Note: the PDK is modified. The flow below ran on IHP SG13G2 with a modified .lib file, in which the cells' delays, pin capacitances and power were randomly rescaled. The results are therefore not those of the original IHP SG13G2. The other PDK files (.lef, .gds, wire RC) are unchanged.

[src/rtl/popcount_arb_pkg.sv]
`default_nettype none
// ============================================================================
// Module      : popcount_arb_pkg
// Description : Shared width helpers and response type for the popcount
//               arbiter and its tag FIFO.
// Revision    : 1.0 - initial release
// ============================================================================
package popcount_arb_pkg;

  localparam int unsigned DEF_WIDTH   = 16;
  localparam int unsigned DEF_NUM_REQ = 4;

  // Width of a requester ID; a single requester still needs one bit.
  function automatic int unsigned id_width(input int unsigned num_req);
    return (num_req < 2) ? 1 : $clog2(num_req);
  endfunction

  // Width of a population count, sized to hold the all-ones value.
  function automatic int unsigned cnt_width(input int unsigned width);
    return $clog2(width) + 1;
  endfunction

  localparam int unsigned DEF_ID_W  = id_width(DEF_NUM_REQ);
  localparam int unsigned DEF_CNT_W = cnt_width(DEF_WIDTH);

  typedef struct packed {
    logic [DEF_ID_W-1:0]  id;
    logic [DEF_CNT_W-1:0] count;
  } resp_t;

endpackage
`default_nettype wire

[src/rtl/popcount_tag_fifo.sv]
`default_nettype none
// ============================================================================
// Module      : popcount_tag_fifo
// Description : In-order FIFO of requester IDs for words in flight inside the
//               shared counter. Push and pop in the same cycle are allowed
//               whenever the FIFO is non-empty, even when full.
// Revision    : 1.0 - initial release
// ============================================================================
module popcount_tag_fifo #(
  parameter int unsigned DEPTH  = 4,
  parameter int unsigned DATA_W = 2
) (
  input  logic                     clk_i,
  input  logic                     srst_i,
  input  logic                     push_i,
  input  logic                     pop_i,
  input  logic [DATA_W-1:0]        data_i,
  output logic [DATA_W-1:0]        head_o,
  output logic                     full_o,
  output logic                     empty_o,
  output logic [$clog2(DEPTH):0]   count_o
);

  localparam int unsigned AW        = $clog2(DEPTH);
  localparam logic [AW-1:0] PTR_ONE   = AW'(1);
  localparam logic [AW:0]   CNT_ONE   = (AW+1)'(1);
  localparam logic [AW:0]   DEPTH_CNT = (AW+1)'(DEPTH);

  logic [DATA_W-1:0] mem_q [DEPTH];
  logic [DATA_W-1:0] mem_d [DEPTH];
  logic [AW-1:0]     wr_ptr_q, wr_ptr_d;
  logic [AW-1:0]     rd_ptr_q, rd_ptr_d;
  logic [AW:0]       count_q, count_d;
  logic              do_push, do_pop;

  // Next-state: pops only when data exists; a push into a full FIFO is legal
  // only when the head leaves in the same cycle.
  always_comb begin
    do_pop   = pop_i & (count_q != '0);
    do_push  = push_i & ((count_q != DEPTH_CNT) | do_pop);
    mem_d    = mem_q;
    wr_ptr_d = wr_ptr_q;
    rd_ptr_d = rd_ptr_q;
    count_d  = count_q;
    if (do_push) begin
      mem_d[wr_ptr_q] = data_i;
      wr_ptr_d        = wr_ptr_q + PTR_ONE;
    end
    if (do_pop) begin
      rd_ptr_d = rd_ptr_q + PTR_ONE;
    end
    case ({do_push, do_pop})
      2'b10:   count_d = count_q + CNT_ONE;
      2'b01:   count_d = count_q - CNT_ONE;
      default: count_d = count_q;
    endcase
  end

  // Pointer and occupancy registers; reset empties the FIFO.
  always_ff @(posedge clk_i) begin
    if (srst_i) begin
      wr_ptr_q <= '0;
      rd_ptr_q <= '0;
      count_q  <= '0;
    end else begin
      wr_ptr_q <= wr_ptr_d;
      rd_ptr_q <= rd_ptr_d;
      count_q  <= count_d;
    end
  end

  // Storage needs no reset: entries are only read once the count covers them.
  always_ff @(posedge clk_i) begin
    mem_q <= mem_d;
  end

  assign head_o  = mem_q[rd_ptr_q];
  assign full_o  = (count_q == DEPTH_CNT);
  assign empty_o = (count_q == '0);
  assign count_o = count_q;

endmodule
`default_nettype wire

[src/rtl/popcount_arbiter.sv]
`default_nettype none
// ============================================================================
// Module      : popcount_arbiter
// Description : Round-robin arbiter sharing one bit population counter among
//               NUM_REQ requesters, returning each result tagged with the ID
//               of the requester that issued it.
// Revision    : 1.0 - initial release
// ============================================================================
module popcount_arbiter
  import popcount_arb_pkg::*;
#(
  parameter int unsigned WIDTH           = 16,
  parameter int unsigned NUM_REQ         = 4,
  parameter int unsigned MAX_OUTSTANDING = 4
) (
  input  logic                         clk_i,
  input  logic                         srst_i,
  input  logic [NUM_REQ*WIDTH-1:0]     req_data_i,
  input  logic [NUM_REQ-1:0]           req_val_i,
  output logic [NUM_REQ-1:0]           req_ready_o,
  output logic [WIDTH-1:0]             pc_data_o,
  output logic                         pc_data_val_o,
  input  logic [$clog2(WIDTH):0]       pc_data_i,
  input  logic                         pc_data_val_i,
  output logic [$clog2(WIDTH):0]       resp_data_o,
  output logic [$clog2(NUM_REQ)-1:0]   resp_id_o,
  output logic                         resp_val_o,
  output logic                         err_o
);

  localparam int unsigned ID_W  = id_width(NUM_REQ);
  localparam int unsigned CNT_W = cnt_width(WIDTH);
  localparam int unsigned OCC_W = $clog2(MAX_OUTSTANDING) + 1;
  localparam logic [OCC_W-1:0] MAX_OCC = OCC_W'(MAX_OUTSTANDING);
  localparam logic [ID_W-1:0]  PTR_RST = ID_W'(NUM_REQ - 1);

  logic [ID_W-1:0]  rr_ptr_q, rr_ptr_d;
  logic [WIDTH-1:0] pc_data_q, pc_data_d;
  logic             pc_val_q, pc_val_d;
  logic [CNT_W-1:0] resp_data_q, resp_data_d;
  logic [ID_W-1:0]  resp_id_q, resp_id_d;
  logic             resp_val_q, resp_val_d;
  logic             err_q, err_d;

  logic [ID_W-1:0]  tag_head;
  logic             tag_full, tag_empty;
  logic [OCC_W-1:0] tag_count;

  logic             pop;
  logic             credit_ok;
  logic             grant_any;
  logic             tag_push;
  logic [ID_W-1:0]  winner;
  int unsigned      cand;

  // Round-robin search from pointer+1, gated by credit; a returning result
  // frees its slot in the same cycle so full throughput is kept.
  always_comb begin
    pop         = pc_data_val_i & ~tag_empty & ~srst_i;
    credit_ok   = (tag_count < MAX_OCC) | pop;
    grant_any   = 1'b0;
    winner      = '0;
    cand        = 0;
    req_ready_o = '0;
    for (int unsigned i = 1; i <= NUM_REQ; i++) begin
      cand = (32'(rr_ptr_q) + i) % NUM_REQ;
      if (!grant_any && req_val_i[cand[ID_W-1:0]]) begin
        grant_any = 1'b1;
        winner    = cand[ID_W-1:0];
      end
    end
    if (srst_i || !credit_ok) begin
      grant_any = 1'b0;
    end
    if (grant_any) begin
      req_ready_o[winner] = 1'b1;
    end
    tag_push = grant_any & (~tag_full | pop);
  end

  // Next-state for issue, return and error registers.
  always_comb begin
    rr_ptr_d    = grant_any ? winner : rr_ptr_q;
    pc_val_d    = grant_any;
    pc_data_d   = grant_any ? req_data_i[32'(winner)*WIDTH +: WIDTH] : pc_data_q;
    resp_val_d  = pop;
    resp_data_d = pop ? pc_data_i : resp_data_q;
    resp_id_d   = pop ? tag_head : resp_id_q;
    err_d       = pc_data_val_i & tag_empty;
  end

  // Registered outputs and arbitration pointer; pointer resets so that
  // requester 0 has first priority.
  always_ff @(posedge clk_i) begin
    if (srst_i) begin
      rr_ptr_q    <= PTR_RST;
      pc_val_q    <= 1'b0;
      pc_data_q   <= '0;
      resp_val_q  <= 1'b0;
      resp_data_q <= '0;
      resp_id_q   <= '0;
      err_q       <= 1'b0;
    end else begin
      rr_ptr_q    <= rr_ptr_d;
      pc_val_q    <= pc_val_d;
      pc_data_q   <= pc_data_d;
      resp_val_q  <= resp_val_d;
      resp_data_q <= resp_data_d;
      resp_id_q   <= resp_id_d;
      err_q       <= err_d;
    end
  end

  popcount_tag_fifo #(
    .DEPTH  (MAX_OUTSTANDING),
    .DATA_W (ID_W)
  ) u_tag_fifo (
    .clk_i   (clk_i),
    .srst_i  (srst_i),
    .push_i  (tag_push),
    .pop_i   (pop),
    .data_i  (winner),
    .head_o  (tag_head),
    .full_o  (tag_full),
    .empty_o (tag_empty),
    .count_o (tag_count)
  );

  assign pc_data_o     = pc_data_q;
  assign pc_data_val_o = pc_val_q;
  assign resp_data_o   = resp_data_q;
  assign resp_id_o     = resp_id_q;
  assign resp_val_o    = resp_val_q;
  assign err_o         = err_q;

endmodule
`default_nettype wire

[config.mk]
export PLATFORM = ihp-sg13g2
export DESIGN_NAME = popcount_arbiter
export DESIGN_NICKNAME = d
export VERILOG_FILES = /design/src/rtl/popcount_arb_pkg.sv /design/src/rtl/popcount_tag_fifo.sv /design/src/rtl/popcount_arbiter.sv
export SDC_FILE = /design/constraint.sdc
export NUM_CORES = 1
export LEC_CHECK = 0
export BUFFER_PORTS_ARGS = -buffer_cell sg13g2_buf_1
export CAP_MARGIN = 25
export CORE_AREA = 20 20 128 131
export CTS_BUF_LIST = sg13g2_buf_8 sg13g2_buf_16
export DETAILED_ROUTE_END_ITERATION = 10
export DIE_AREA = 0 0 148 151
export GPL_TIMING_DRIVEN = 0
export LIB_FILES = /design/modified/sg13g2_stdcell_typ_1p20V_25C.lib
export PLACE_DENSITY = 0.78
export SETUP_SLACK_MARGIN = 0.1
export SYNTH_ARGS = -nofsm -noshare
export SYNTH_HDL_FRONTEND = slang
export SYNTH_HIERARCHICAL = 1
export SYNTH_SLANG_ARGS = --single-unit
[constraint.sdc]
create_clock -name clk_i -period 4.6 [get_ports clk_i]
set_input_delay 0.46 -clock clk_i [delete_from_list [all_inputs] [get_ports clk_i]]
set_output_delay 0.46 -clock clk_i [all_outputs]
set_load 0.05 [all_outputs]
[ihp-sg13g2_excerpts/config.mk]
# Some lines of ihp-sg13g2/config.mk
# The design's config.mk overrides what is set with ?=.
export DONT_USE_CELLS += \
sg13g2_lgcp_1 \
sg13g2_sighold \
sg13g2_slgcp_1 \
sg13g2_dfrbp_2
export MIN_ROUTING_LAYER    ?= Metal2
export MAX_ROUTING_LAYER    ?= Metal5
[ihp-sg13g2_excerpts/tech.lef]
# Some lines of ihp-sg13g2/lef/sg13g2_tech.lef
LAYER Metal1
  TYPE ROUTING ;
  DIRECTION HORIZONTAL ;
  PITCH 0.42 ;
  WIDTH 0.16 ;
END Metal1
LAYER Metal2
  TYPE ROUTING ;
  DIRECTION VERTICAL ;
  PITCH 0.48 ;
  WIDTH 0.20 ;
END Metal2
LAYER Metal3
  TYPE ROUTING ;
  DIRECTION HORIZONTAL ;
  PITCH 0.42 ;
  WIDTH 0.20 ;
END Metal3
LAYER Metal4
  TYPE ROUTING ;
  DIRECTION VERTICAL ;
  PITCH 0.48 ;
  WIDTH 0.20 ;
END Metal4
LAYER Metal5
  TYPE ROUTING ;
  DIRECTION HORIZONTAL ;
  PITCH 0.42 ;
  WIDTH 0.20 ;
END Metal5
# Some lines of ihp-sg13g2/lef/sg13g2_stdcell.lef
SITE CoreSite
  CLASS CORE ;
  SIZE 0.48 BY 3.78 ;
END CoreSite
[ihp-sg13g2_excerpts/setRC.tcl]
# Some lines of ihp-sg13g2/setRC.tcl
# Resistance in kohm and capacitance in pF, per um of wire. Final timing uses extracted values instead.
set_layer_rc -layer Metal2 -resistance 2.53519E-03 -capacitance 1.69121E-04
set_layer_rc -layer Metal3 -resistance 1.54329E-03 -capacitance 1.82832E-04
set_layer_rc -layer Metal4 -resistance 6.31424E-04 -capacitance 1.66454E-04
set_layer_rc -layer Metal5 -resistance 6.84051E-04 -capacitance 8.57431E-05
set_wire_rc -signal -resistance 2.07259E-03 -capacitance 1.73072E-04
set_wire_rc -clock -resistance 2.48603E-03 -capacitance 1.44812E-04
[ihp-sg13g2_excerpts/modified/cells.lib]
/* modified .lib: these are not the original PDK's values */
/* An excerpt, not the whole library; the values are the modified ones that the flow read. It holds,
   for a selection of cell families, the type with the most instances after synthesis of run 1. It
   also covers part of the worst setup path after layout of run 1. Some of that path's arcs have
   their delay table, with only the index points near the path's slews and loads. Where several
   tables fit an arc's edges, the slowest sets its delay; tables that set no delay on this path are
   left out. Further tables are examples, with their first few index points only. Other cells,
   attributes and tables are omitted. */
/* /design/modified/sg13g2_stdcell_typ_1p20V_25C.lib (modified) */
library (sg13g2_stdcell_typ_1p20V_25C) {
  delay_model : table_lookup;
  capacitive_load_unit (1,pf);
  leakage_power_unit : "1pW";
  time_unit : "1ns";
  voltage_unit : "1V";
  input_threshold_pct_fall : 50;
  input_threshold_pct_rise : 50;
  nom_voltage : 1.2;
  output_threshold_pct_fall : 50;
  output_threshold_pct_rise : 50;
  slew_lower_threshold_pct_fall : 20;
  slew_lower_threshold_pct_rise : 20;
  slew_upper_threshold_pct_fall : 80;
  slew_upper_threshold_pct_rise : 80;
  power_lut_template (POWER_7x7ds1) {
    variable_1 : input_transition_time;
    variable_2 : total_output_net_capacitance;
  }
  lu_table_template (TIMING_DELAY_7x7ds1) {
    variable_1 : input_net_transition;
    variable_2 : total_output_net_capacitance;
  }
  power_lut_template (passive_POWER_7x1ds1) {
    variable_1 : input_transition_time;
  }
  cell (sg13g2_a21oi_1) {
    area : 9.072;
    cell_leakage_power : 62.9624;
    pin (Y) {
      direction : "output";
      function : "!((A1*A2)+B1)";
      timing () {
        related_pin : "B1";
        timing_sense : negative_unate;
        timing_type : combinational;
        when : "(A1 * !A2)";
        cell_rise (TIMING_DELAY_7x7ds1) {
          index_1 ("0.0186, 0.0966, 0.174");
          index_2 ("0.001, 0.0234");
          values ( \
            "0.0469069, 0.188555", \
            "0.0757627, 0.225906", \
            "0.0933466, 0.261526" \
          );
        }
      }
    }
    pin (A1) {
      direction : "input";
      capacitance : 0.00204947;
    }
    pin (A2) {
      direction : "input";
      capacitance : 0.00207365;
    }
    pin (B1) {
      direction : "input";
      capacitance : 0.00195724;
    }
  }
  cell (sg13g2_and2_1) {
    area : 9.072;
    cell_leakage_power : 105.96;
    pin (X) {
      direction : "output";
      function : "(A*B)";
      timing () {
        related_pin : "B";
        timing_sense : positive_unate;
        timing_type : combinational;
        cell_rise (TIMING_DELAY_7x7ds1) {
          index_1 ("0.0966, 0.174, 0.3294");
          index_2 ("0.001, 0.0234, 0.039");
          values ( \
            "0.145548, 0.245122, 0.307536", \
            "0.17569, 0.276977, 0.339472", \
            "0.219168, 0.324064, 0.386447" \
          );
        }
      }
    }
    pin (A) {
      direction : "input";
      capacitance : 0.00246628;
    }
    pin (B) {
      direction : "input";
      capacitance : 0.00246004;
    }
  }
  cell (sg13g2_buf_1) {
    area : 7.2576;
    cell_leakage_power : 113.627;
    pin (X) {
      direction : "output";
      function : "A";
      timing () {
        related_pin : "A";
        timing_sense : positive_unate;
        timing_type : combinational;
        cell_fall (TIMING_DELAY_7x7ds1) {
          index_1 ("0.0186, 0.0966");
          index_2 ("0.001, 0.0234, 0.039, 0.0648");
          values ( \
            "0.0516443, 0.105733, 0.139919, 0.196165", \
            "0.0837717, 0.139293, 0.173543, 0.229834" \
          );
        }
      }
    }
    pin (A) {
      direction : "input";
      capacitance : 0.00162964;
    }
  }
  cell (sg13g2_dfrbpq_1) {
    area : 48.9888;
    cell_leakage_power : 581.988;
    pin (Q) {
      direction : "output";
      function : "IQ";
      timing () {
        related_pin : "CLK";
        timing_sense : non_unate;
        timing_type : rising_edge;
        cell_rise (TIMING_DELAY_7x7ds1) {
          index_1 ("0.0186, 0.0966");
          index_2 ("0.001, 0.0234, 0.039");
          values ( \
            "0.168817, 0.23928, 0.286062", \
            "0.209394, 0.280478, 0.327385" \
          );
        }
      }
    }
    pin (CLK) {
      direction : "input";
      capacitance : 0.00216035;
      internal_power () {
        rise_power (passive_POWER_7x1ds1) {
          index_1 ("0.0186, 0.0966");
          values ( \
            "0.00673855, 0.0065029" \
          );
        }
      }
    }
    pin (D) {
      direction : "input";
      capacitance : 0.0011073;
    }
    pin (RESET_B) {
      direction : "input";
      capacitance : 0.00396759;
    }
    ff (IQ,IQN) {
      clear : "RESET_B'";
      clocked_on : "CLK";
      next_state : "D";
    }
  }
  cell (sg13g2_inv_1) {
    area : 5.4432;
    cell_leakage_power : 55.4428;
    pin (Y) {
      direction : "output";
      function : "!(A)";
      timing () {
        related_pin : "A";
        timing_sense : negative_unate;
        timing_type : combinational;
        cell_rise (TIMING_DELAY_7x7ds1) {
          index_1 ("0.0186, 0.0966, 0.174");
          index_2 ("0.001, 0.0234");
          values ( \
            "0.0199478, 0.08235", \
            "0.0386384, 0.123558", \
            "0.0479755, 0.156199" \
          );
        }
      }
    }
    pin (A) {
      direction : "input";
      capacitance : 0.00255203;
    }
  }
  cell (sg13g2_mux2_1) {
    area : 18.144;
    cell_leakage_power : 221.705;
    pin (X) {
      direction : "output";
      function : "(!S*A0)+(S*A1)";
      timing () {
        related_pin : "S";
        timing_sense : negative_unate;
        timing_type : combinational;
        when : "(A0 * !A1)";
        cell_fall (TIMING_DELAY_7x7ds1) {
          index_1 ("0.0186, 0.0966, 0.174");
          index_2 ("0.001, 0.0234");
          values ( \
            "0.242562, 0.358197", \
            "0.300986, 0.416495", \
            "0.338216, 0.453518" \
          );
        }
      }
      internal_power () {
        related_pin : "S";
        rise_power (POWER_7x7ds1) {
          index_1 ("0.0186, 0.0966, 0.174");
          index_2 ("0.001, 0.0234");
          values ( \
            "0.00608144, 0.00633644", \
            "0.00602024, 0.00626231", \
            "0.00599933, 0.00619397" \
          );
        }
      }
    }
    pin (A0) {
      direction : "input";
      capacitance : 0.00244688;
    }
    pin (A1) {
      direction : "input";
      capacitance : 0.00253846;
    }
    pin (S) {
      direction : "input";
      capacitance : 0.00444427;
    }
  }
  cell (sg13g2_nand2_1) {
    area : 7.2576;
    cell_leakage_power : 75.5584;
    pin (Y) {
      direction : "output";
      function : "!(A*B)";
      timing () {
        related_pin : "B";
        timing_sense : negative_unate;
        timing_type : combinational;
        cell_fall (TIMING_DELAY_7x7ds1) {
          index_1 ("0.0186, 0.0966, 0.174");
          index_2 ("0.001, 0.0234, 0.039");
          values ( \
            "0.0438261, 0.160219, 0.239824", \
            "0.074618, 0.206325, 0.28691", \
            "0.092464, 0.245449, 0.330003" \
          );
        }
      }
    }
    pin (A) {
      direction : "input";
      capacitance : 0.00222217;
    }
    pin (B) {
      direction : "input";
      capacitance : 0.00229315;
    }
  }
  cell (sg13g2_nor2b_1) {
    area : 9.072;
    cell_leakage_power : 87.2729;
    pin (Y) {
      direction : "output";
      function : "!(A+!B_N)";
      internal_power () {
        related_pin : "B_N";
        rise_power (POWER_7x7ds1) {
          index_1 ("0.0186, 0.0966, 0.174");
          index_2 ("0.001, 0.0234, 0.039");
          values ( \
            "0.00379828, 0.00394388, 0.00393349", \
            "0.00371155, 0.00389792, 0.00397948", \
            "0.00368252, 0.0038537, 0.00385964" \
          );
        }
      }
    }
    pin (A) {
      direction : "input";
      capacitance : 0.00283578;
    }
    pin (B_N) {
      direction : "input";
      capacitance : 0.00219795;
    }
  }
  cell (sg13g2_nor2b_2) {
    area : 12.7008;
    pin (Y) {
      direction : "output";
      function : "!(A+!B_N)";
      timing () {
        related_pin : "B_N";
        timing_sense : positive_unate;
        timing_type : combinational;
        cell_rise (TIMING_DELAY_7x7ds1) {
          index_1 ("0.0966, 0.174");
          index_2 ("0.001, 0.0468");
          values ( \
            "0.146896, 0.31768", \
            "0.178706, 0.350489" \
          );
        }
      }
    }
    pin (A) {
      direction : "input";
      capacitance : 0.0055015;
    }
    pin (B_N) {
      direction : "input";
      capacitance : 0.00260006;
    }
  }
  cell (sg13g2_o21ai_1) {
    area : 9.072;
    cell_leakage_power : 68.3856;
    pin (Y) {
      direction : "output";
      function : "!((A1+A2)*B1)";
      timing () {
        related_pin : "A1";
        timing_sense : negative_unate;
        timing_type : combinational;
        cell_fall (TIMING_DELAY_7x7ds1) {
          index_1 ("0.174, 0.3294");
          index_2 ("0.001, 0.0234");
          values ( \
            "0.120447, 0.276439", \
            "0.14937, 0.341096" \
          );
        }
      }
    }
    pin (A1) {
      direction : "input";
      capacitance : 0.00256238;
    }
    pin (A2) {
      direction : "input";
      capacitance : 0.00253886;
    }
    pin (B1) {
      direction : "input";
      capacitance : 0.00243932;
    }
  }
  cell (sg13g2_or2_1) {
    area : 9.072;
    cell_leakage_power : 67.788;
    pin (X) {
      direction : "output";
      function : "(A+B)";
      timing () {
        related_pin : "A";
        timing_sense : positive_unate;
        timing_type : combinational;
        cell_rise (TIMING_DELAY_7x7ds1) {
          index_1 ("0.0186, 0.0966");
          index_2 ("0.001, 0.0234");
          values ( \
            "0.0986417, 0.214097", \
            "0.163678, 0.280049" \
          );
        }
      }
    }
    pin (A) {
      direction : "input";
      capacitance : 0.00214781;
    }
    pin (B) {
      direction : "input";
      capacitance : 0.00199849;
    }
  }
  cell (sg13g2_tiehi) {
    area : 7.2576;
    cell_leakage_power : 43.5496;
    pin (L_HI) {
      direction : "output";
      function : "1";
    }
  }
  cell (sg13g2_xnor2_1) {
    area : 14.5152;
    cell_leakage_power : 165.552;
    pin (Y) {
      direction : "output";
      function : "!(A^B)";
      timing () {
        related_pin : "A";
        timing_sense : non_unate;
        timing_type : combinational;
        cell_rise (TIMING_DELAY_7x7ds1) {
          index_1 ("0.0186, 0.0966, 0.174");
          index_2 ("0.001, 0.0234, 0.039");
          values ( \
            "0.0652753, 0.223698, 0.331616", \
            "0.0983254, 0.2623, 0.370655", \
            "0.118857, 0.29564, 0.404932" \
          );
        }
      }
    }
    pin (A) {
      direction : "input";
      capacitance : 0.00460987;
    }
    pin (B) {
      direction : "input";
      capacitance : 0.00417241;
    }
  }
}
The following results are with the modified .lib, not the original.
# The excerpt's cells in the synthesized netlist of run 1
[synth_cells_by_type]
columns = ["cell", "count", "total_area_um2"]
rows = [
  ["dfrbpq_1", 43, 2106.5],
  ["mux2_1", 26, 471.7],
  ["nor2b_1", 25, 226.8],
  ["o21ai_1", 13, 117.9],
  ["nand2_1", 12, 87.1],
  ["buf_1", 10, 72.6],
  ["a21oi_1", 8, 72.6],
  ["inv_1", 5, 27.2],
  ["and2_1", 4, 36.3],
  ["xnor2_1", 3, 43.5],
  ["nor2b_2", 2, 25.4],
  ["or2_1", 2, 18.1],
  ["tiehi", 2, 14.5],
  ["types not in the excerpt (19)", 67, 1319.0],
  ["total", 222, 4639.4],
]

# Cell delays on the worst setup path of the routed design of run 1
# Extracted parasitics: loads include the wires, and delays are computed at the effective capacitance, not at the whole load.
[layout_launch]
kind = "input to register"
input_arrival_ns = 0.4600
[layout_path_arcs]
columns = ["cell", "arc", "edge_in_out", "wire_delay_in_ns", "input_slew_ns", "load_cap_pF", "arc_delay_ns", "t_out_ns"]
rows = [
  ["buf_2", "A->X", "fall->fall", 0.0001, 0.0002, 0.0194, 0.0753, 0.5354],
  ["buf_1", "A->X", "fall->fall", 0.0002, 0.0402, 0.0444, 0.1602, 0.6958],
  ["nor2b_2", "A->Y", "fall->rise", 0.0006, 0.1393, 0.0110, 0.1171, 0.8136],
  ["nor2b_2", "B_N->Y", "rise->rise", 0.0001, 0.0998, 0.0364, 0.2799, 1.0935],
  ["o21ai_1", "A1->Y", "rise->fall", 0.0005, 0.2191, 0.0019, 0.1353, 1.2294],
  ["buf_1", "A->X", "fall->fall", 0.0000, 0.0741, 0.0231, 0.1287, 1.3581],
  ["buf_1", "A->X", "fall->fall", 0.0001, 0.0770, 0.0105, 0.0991, 1.4573],
  ["buf_1", "A->X", "fall->fall", 0.0000, 0.0415, 0.0438, 0.1598, 1.6172],
  ["nor2b_1", "A->Y", "fall->rise", 0.0003, 0.1374, 0.0023, 0.0931, 1.7106],
  ["buf_1", "A->X", "rise->rise", 0.0000, 0.0753, 0.0317, 0.1594, 1.8701],
  ["nand2_1", "B->Y", "rise->fall", 0.0003, 0.1322, 0.0026, 0.0929, 1.9633],
  ["a21oi_1", "B1->Y", "fall->rise", 0.0000, 0.0542, 0.0148, 0.1496, 2.1129],
  ["and2_1", "B->X", "rise->rise", 0.0002, 0.1556, 0.0150, 0.2313, 2.3445],
  ["mux2_1", "S->X", "rise->fall", 0.0003, 0.1046, 0.0025, 0.3125, 2.6573],
]
[layout_capture]
arrival_time_ns = 2.6573
t_required_ns = 4.6124
setup_slack_ns = 1.9551

The following results are with the modified .lib, not the original.
==> results of run 1 <==
## path summary, 6_finish.rpt
kind                    startpoint                   to  slack, ps  depth (start not counted)
max                         srst_i  u_tag_fifo/mem_q[1]       1960                         14
min                 resp_data_o[0]       resp_data_o[0]        330                          2
min reg2reg         resp_data_o[0]       resp_data_o[0]        330                          2
max reg2reg  u_tag_fifo/count_o[1]  u_tag_fifo/mem_q[1]       2080                         14
## power groups by stage
stage | logic, uW | registers (uW) | clock network (uW)
after CTS | 225 | 382 | 189
after global placement | 215 | 382 | 0
after detailed placement | 224 | 384 | 0
after global routing | 240 | 386 | 203
final | 224 | 381 | 183
after floorplan | 118 | 430 | 0
## cells in the final DEF (no fill, tap or decap)
master,Yosys,layout
sg13g2_nor2b_1,25,25
sg13g2_nand2b_1,11,11
sg13g2_o21ai_1,13,13
sg13g2_nand2_1,12,12
sg13g2_and4_2,1,1
sg13g2_nor3_2,2,2
sg13g2_nand3_1,1,1
sg13g2_buf_4,2,2
sg13g2_a221oi_1,1,1
sg13g2_buf_2,3,3
sg13g2_nor2_1,9,9
sg13g2_nor3_1,3,3
sg13g2_mux2_1,26,26
sg13g2_and2_1,4,4
sg13g2_mux4_1,18,18
sg13g2_buf_16,3,3
sg13g2_nand2b_2,1,1
sg13g2_tiehi,2,43
sg13g2_or2_1,2,2
sg13g2_and3_1,2,2
sg13g2_xnor2_1,3,3
sg13g2_a21oi_1,8,8
sg13g2_nand3b_1,3,3
sg13g2_buf_1,10,128
sg13g2_inv_1,5,10
sg13g2_or3_1,1,1
sg13g2_nor2b_2,2,2
sg13g2_xor2_1,2,2
sg13g2_nor4_1,2,2
sg13g2_buf_8,1,10
sg13g2_dfrbpq_1,43,43
sg13g2_a22oi_1,1,1
## stage by stage
| step | instances | cell area (um2) |
|---|---|---|
| 2_1_floorplan | 263 | 4940 |
| 3_3_place_gp | 367 | 5690 |
| 3_5_place_dp | 381 | 5790 |
| 4_1_cts | 395 | 6030 |
| 5_1_grt | 395 | 6030 |
| 6_report | 395 | 6030 |
## registers in the layout (all words and copies together) (netlist names)
signal / cells
pc_data_o: 16
u_tag_fifo/mem_q: 8
resp_data_o: 5
u_tag_fifo/count_o: 3
resp_id_o: 2
rr_ptr_q: 2
u_tag_fifo/rd_ptr_q: 2
u_tag_fifo/wr_ptr_q: 2
err_o: 1
pc_data_val_o: 1
resp_val_o: 1
## cell usage after synthesis, drive strengths merged
library cell	n
dfrbpq	43
nor2b	27
mux2	26
buf	19
mux4	18
o21ai	13
nand2	12
nand2b	12
nor2	9
a21oi	8
inv	5
nor3	5
and2	4
nand3b	3
xnor2	3
and3	2
nor4	2
or2	2
tiehi	2
xor2	2
a221oi	1
a22oi	1
and4	1
nand3	1
or3	1
## worst register-to-register path, delay by kind of cell, from the launching register on
family	cells	stage delay, ps
AO/OA/AOI/OAI	2	230
AND/OR/NAND/NOR	5	910
flip-flops	1	210
multiplexers	1	260
buffers and inverters	6	790
## area by class of cell
cell class	instances	area [um2]	share of cell area
inverters	5	27.2	0.00451
clock buffers	9	212	0.0352
plain buffers	19	288	0.0478
clock inverters	5	27.2	0.00451
flip-flops and latches	43	2110	0.349
multi-input cells	153	2200	0.365
tie cells	43	312	0.0517
repair buffers	118	856	0.142
## cells by family after synthesis
kind of cell	count (synthesis)	share of synthesized area
simple gates	81	0.163
mux	44	0.250
flops	43	0.454
buf+inv	24	0.0680
compound gates	23	0.0465
xor+xnor	5	0.0156
other cells	2	0.00313
## metal layers
layer | GRT usage | wire length (um) | share of wire
Metal5 | 0 | 0 | 0
Metal4 | 0 | 136 | 0.013
Metal2 | 0.187 | 6640 | 0.64
Metal3 | 0.0785 | 3620 | 0.35
==> run summary, run 1 <==
===========================================================================
Grt ovf                                                                   0
Max transition margin                                                 0.854
Well tap count                                                            0
Final-report hold violation count                                         0
Area enclosed by the die boundary                                22,300 um2
Cell at the slowest stage of the critical path                 sg13g2_mux2_1
Maximum clock skew at final layout                                  1.99 ps
Number of storage elements in the synthesis netlist                      43
Area share of the largest cell type after synthesis                   0.454
Number of buffers on the longest clock path                               2
Routed Antenna Nets                                                       0
IO buf count                                                            104
Crit path time final                                                2640 ps
Clock Latency Late Sink                                              150 ps
PnR worst setup slack                                               1960 ps
GRT Total Usage                                                      0.0625
Most frequent cell on the critical path                        sg13g2_buf_1
Post-CTS setup-driven buffer insertion count                              0
Startpoint Class                                                  input pin
Fraction of final layout cells sized beyond drive strength 1         0.0608
Clk slew on worst S/H paths                                           20 ps
Hold slack                                                           334 ps
First-pass GRT wire length                                        15,300 um
Seq/Total Area, Yosys                                                 0.454
Diode count                                                               0
Routed length per placed instance                                   26.3 um
Vert. Die Dim                                                        151 um
Average instance area after synthesis                              20.9 um2
Number of sinks driven by the clock tree                                 43
Required @ worst endpoint                                           4610 ps
Clock network fraction of total power                                 0.233
Worst EP arrival                                                    2660 ps
Worst Path Max Fanout                                                     8
Place WS                                                            1760 ps
DP HPWL                                                             8990 um
Deepest level of the CTS H-tree                                           3
Portion of total power attributed to sequential cells                 0.483
Number of remaining DRC errors                                            0
Final setup violation count                                               0
NetSw                                                                228 uW
Row count                                                                28
Number of warnings printed during yosys synthesis                         4
Maximum cell stage delay along the critical path                     310 ps
Leakage power summed over all cells                                0.294 uW
WL final                                                          10,400 um
Final Max Tran Viols                                                      0
Worst Max-Slew Pin Slew                                              366 ps
Post-cts sizing count                                                     0
Combinational group share of total power                              0.284
Vias                                                                  2,065
Clock Tree Root                                                sg13g2_buf_8
Detailed router's first-iteration violation count                        95
RSZ-0062 raised after global routing                                     no
Power per Cell Area                                              130 nW/um2
Crit share post-route                                                 0.575
Kind of cell adding the most delay to the critical path        simple AND/OR/NAND/NOR gates
Share of total power consumed by net switching                        0.289
Maximum vdd drop                                                    1.13 mV
Clock tree from TritonCTS                                             built
Distinct cell type count of the synthesized netlist                      32
Class of the most critical hold timing path                    flip-flop to flip-flop
Average via count per standard cell                                    5.23
Max-capacitance violation count                                           0
Largest net degree at the start of global routing                         9
DRT Pass-1 Iters                                                          4
Fillers                                                                 637
Placeable Area                                                   11,400 um2
Most area-consuming cells after synthesis                      sg13g2_dfrbpq_1 45%, sg13g2_mux4_1 15%, sg13g2_mux2_1 10%
Post-route setup TNS                                                   0 ps
Cells after synthesis                                                   222
Via count of the first global-routing pass                            2,204
Number of buffers inserted by hold repair at cts                          0
Ordered cell list for the critical path                        buf_2 > buf_1 > nor2b_2 > nor2b_2 > o21ai_1 > buf_1 > buf_1 > buf_1 > nor2b_1 > buf_1 > nand2_1 > a21oi_1 > and2_1 > mux2_1
P_int                                                                559 uW
Total power                                                          787 uW
Total buffers and inverters traversed by the critical path                6
NumNets Final                                                           468
Max-fanout violation count                                                0
Post-synth design cell area                                        4640 um2
TritonCTS Buffers                                                         9
I/O pin cnt                                                             106
Crit. End Element                                                 flip-flop
Initial antenna violation count                                           0
Type of the setup path with the least slack                    input pin to flip-flop
Core utilization of the finished layout                               0.530
Cell type with the highest aggregate area in the netlist       sg13g2_dfrbpq_1
Die X                                                                148 um
Global placement routability congestion                               0.554
Synth-to-layout area growth                                           30.0%
Initial core utilization                                              0.408
Highest achievable clock rate                                       378 MHz
Result of the run                                              finished, final reports clean
===========================================================================
(Power assumes the default switching activity.)
==> run 2, diff against run 1 <==
--- a/config.mk
+++ b/config.mk
@@ -5,15 +5,16 @@
 export SDC_FILE = /design/constraint.sdc
 export NUM_CORES = 1
 export LEC_CHECK = 0
+export ABC_AREA = 1
 export BUFFER_PORTS_ARGS = -buffer_cell sg13g2_buf_1
 export CAP_MARGIN = 25
-export CORE_AREA = 20 20 128 131
+export CORE_AREA = 20 20 133 136
 export CTS_BUF_LIST = sg13g2_buf_8 sg13g2_buf_16
 export DETAILED_ROUTE_END_ITERATION = 10
-export DIE_AREA = 0 0 148 151
+export DIE_AREA = 0 0 153 156
 export GPL_TIMING_DRIVEN = 0
 export LIB_FILES = /design/modified/sg13g2_stdcell_typ_1p20V_25C.lib
-export PLACE_DENSITY = 0.78
+export PLACE_DENSITY = 0.79
 export SETUP_SLACK_MARGIN = 0.1
 export SYNTH_ARGS = -nofsm -noshare
 export SYNTH_HDL_FRONTEND = slang
==> constraint.sdc (replaced) <==
create_clock -name clk_i -period 2.4 [get_ports clk_i]
set_input_delay 0.24 -clock clk_i [delete_from_list [all_inputs] [get_ports clk_i]]
set_output_delay 0.24 -clock clk_i [all_outputs]
set_load 0.05 [all_outputs]
The following results are with the modified .lib, not the original.
==> run summary, run 2 <==
============================================================================
Cell type with the highest aggregate area in the netlist        sg13g2_dfrbpq_1
Routed Antenna Nets                                                        0   unchanged
Post-route setup TNS                                                    0 ps   unchanged
Fillers                                                                  749   +18%
Dominant synthesized flop cell                                  sg13g2_dfrbpq_1
Deepest level of the CTS H-tree                                            3   unchanged
Area enclosed by the die boundary                                 23,900 um2   +6.8%
Placeable Area                                                    12,400 um2   +8.7%
Diode count                                                                0   unchanged
WL final                                                           13,300 um   +27%
Crit share post-route                                                  0.895
I/O pin cnt                                                              106   unchanged
Global placement routability congestion                                0.636   +15%
Post-synth design cell area                                         5060 um2   +9.2%
Via count of the first global-routing pass                             2,970   +35%
Max-capacitance violation count                                            0   unchanged
Number of sinks driven by the clock tree                                  43   unchanged
Number of buffers inserted by hold repair at cts                           0   unchanged
Hold_sp                                                         pc_data_i[2]
Fin area                                                            6550 um2   +8.6%
Post-placement cell count                                                535   +40%
Area share of the largest cell type after synthesis                    0.416   -0.0381
Clk slew on worst S/H paths                                            20 ps   about the same
Maximum clock skew at final layout                                   3.65 ps   +1.66 ps
RSZ-0062 raised after global routing                                      no
Initial core utilization                                               0.410   +0.00185
Number of warnings printed during yosys synthesis                          4   unchanged
Number of flip-flops in the largest register                              16   unchanged
Detailed router's first-iteration violation count                        180   +89%
Clock Tree Root                                                 sg13g2_buf_8
Leading cell types in the layout, fill and taps excluded        133 x sg13g2_buf_1, 52 x sg13g2_nand3_1, 45 x sg13g2_nand2_1
Initial antenna violation count                                            0   unchanged
Fraction of final layout cells sized beyond drive strength 1           0.138   +0.0772
Reg-to-Reg Start                                                 rr_ptr_q[0]
Average via count per standard cell                                     5.52   +5.6%
Maximum vdd drop                                                     4.43 mV   +290%
Standard cell area after detailed placement                         6280 um2   +8.3%
Distinct cell type count of the synthesized netlist                       28   -13%
Final Max Tran Viols                                                       0   unchanged
DP HPWL                                                            11,200 um   +25%
Seq/Total Area, Yosys                                                  0.416   -0.0381
Number of buffers on the longest clock path                                2   unchanged
Hold slack                                                            269 ps   -65.2 ps
Final-report hold violation count                                          0   unchanged
DRT Pass-1 Iters                                                           4   unchanged
Routed length per placed instance                                    24.1 um   -8.6%
Total power                                                          2520 uW   +220%
Vias                                                                   3,041   +47%
Final setup violation count                                                0   unchanged
Power per Cell Area                                               384 nW/um2   +190%
Crit. End Element                                                  flip-flop
IO buf count                                                             105   +0.96%
Max transition margin                                                  0.894   +0.0397
Crit path time final                                                 2150 ps
Most area-consuming cells after synthesis                       sg13g2_dfrbpq_1 42%, sg13g2_nand3_1 9.3%, sg13g2_a21oi_1 6.6%
Most common library cell in the layout ignoring fill and taps   sg13g2_buf_1
Result of the run                                               finished, final reports clean
Row count                                                                 29   +3.6%
Cells after synthesis                                                    368   +66%
Leakage power summed over all cells                                 0.309 uW   +4.9%
Count leader, synth                                             sg13g2_nand3_1
Synth-to-layout area growth                                            29.3%
Worst EP arrival                                                     2180 ps   -480 ps
Multi-input gate area in the final layout                           2500 um2   +13%
Startpoint Class                                                   flip-flop
Worst Max-Slew Pin Slew                                               266 ps   -99.6 ps
Clock tree from TritonCTS                                              built
Post-layout instance count excluding filler cells                        551   +39%
Leading cell types by count after synthesis                     52 x sg13g2_nand3_1, 45 x sg13g2_nand2_1, 43 x sg13g2_dfrbpq_1
GRT Total Usage                                                       0.0760   +0.0135
Largest net degree at the start of global routing                          9   unchanged
Max-fanout violation count                                                 0   unchanged
Worst Path Max Fanout                                                      8   unchanged
Class of the most critical hold timing path                     input pin to flip-flop
Number of storage elements in the synthesis netlist                       43   unchanged
Critical Path Source                                             rr_ptr_q[0]
TritonCTS Buffers                                                          9   unchanged
Number of remaining DRC errors                                             0   unchanged
Highest achievable clock rate                                        466 MHz
Die X                                                                 153 um   +3.4%
First-pass GRT wire length                                         20,200 um   +32%
Well tap count                                                             0   unchanged
Reg area                                                            2110 um2   unchanged
Vert. Die Dim                                                         156 um   +3.3%
NumNets Final                                                            624   +33%
Average instance area after synthesis                               13.8 um2   -34%
Type of the setup path with the least slack                     flip-flop to flip-flop
Required @ worst endpoint                                            2430 ps   -2180 ps
Grt ovf                                                                    0   unchanged
Clock Latency Late Sink                                               160 ps   about the same
============================================================================
-- run 2: logic make-up (layout without fill, tap and decap cells) --
logic type	Yosys count	after routing	share of synthesized area
flops	43	43	0.416
xor+xnor	2	2	0.00573
buf+inv	58	200	0.0892
simple gates	172	172	0.302
compound gates	91	91	0.184
other cells	2	43	0.00287
-- run 2: final cells by class --
cell class | count | share of cell area
Multi-Input combinational cell | 265 | 0.381
Sequential cell | 43 | 0.322
Timing Repair Buffer | 128 | 0.143
Tie cell | 43 | 0.0476
Buffer | 19 | 0.0346
Inverter | 39 | 0.0346
Clock buffer | 9 | 0.0324
Clock inverter | 5 | 0.00416
-- run 2: what timing repair did --
action / in CTS / in global routing
pin swaps: 0 / 1
endpoints found under the setup margin: 14 / 17
setup buffers: 0 / 2
hold endpoints to repair: 0 / 0
resized for setup: 2 / 4
-- run 2: path summary, 6_finish.rpt --
path	end	slack (ps)	depth (start not counted)
max	u_tag_fifo/count_o[2]	250	21
min	resp_data_o[2]	270	3
max reg2reg	u_tag_fifo/count_o[2]	250	21
min reg2reg	u_tag_fifo/mem_q[4]	330	2
-- run 2: worst max-delay path: stages (launching register included) --
cell,delay (ps)
sg13g2_dfrbpq_1,200
sg13g2_buf_8,70
sg13g2_buf_2,110
sg13g2_inv_4,50
sg13g2_nand2_2,40
sg13g2_nand2_1,90
sg13g2_nor2_1,150
sg13g2_a21oi_1,90
sg13g2_buf_1,90
sg13g2_buf_2,120
sg13g2_inv_2,70
sg13g2_buf_1,100
sg13g2_buf_4,130
sg13g2_a21o_1,80
sg13g2_inv_1,30
sg13g2_inv_1,60
sg13g2_nand4_1,190
sg13g2_inv_1,60
sg13g2_a21oi_2,40
sg13g2_o21ai_1,130
sg13g2_nand2_1,100
sg13g2_inv_1,30
-- run 2: metal layers --
layer | wire length, um | global-route usage
Metal3 | 6290 | 0.126
Metal2 | 6390 | 0.183
Metal4 | 582 | 0.00253
Metal5 | 0 | 0
-- run 2: through the flow --
stage	utilization	worst slack [ps]
floorplan	-	491
global placement	0.495	123
detailed placement	0.508	-54.2
CTS	0.528	92.3
global route	0.530	67.7
finish	0.530	252
-- run 2: power breakdown --
group | internal [uW] | switching [uW]
combinational | 388 | 939
sequential | 760 | 67.3
clock | 199 | 162
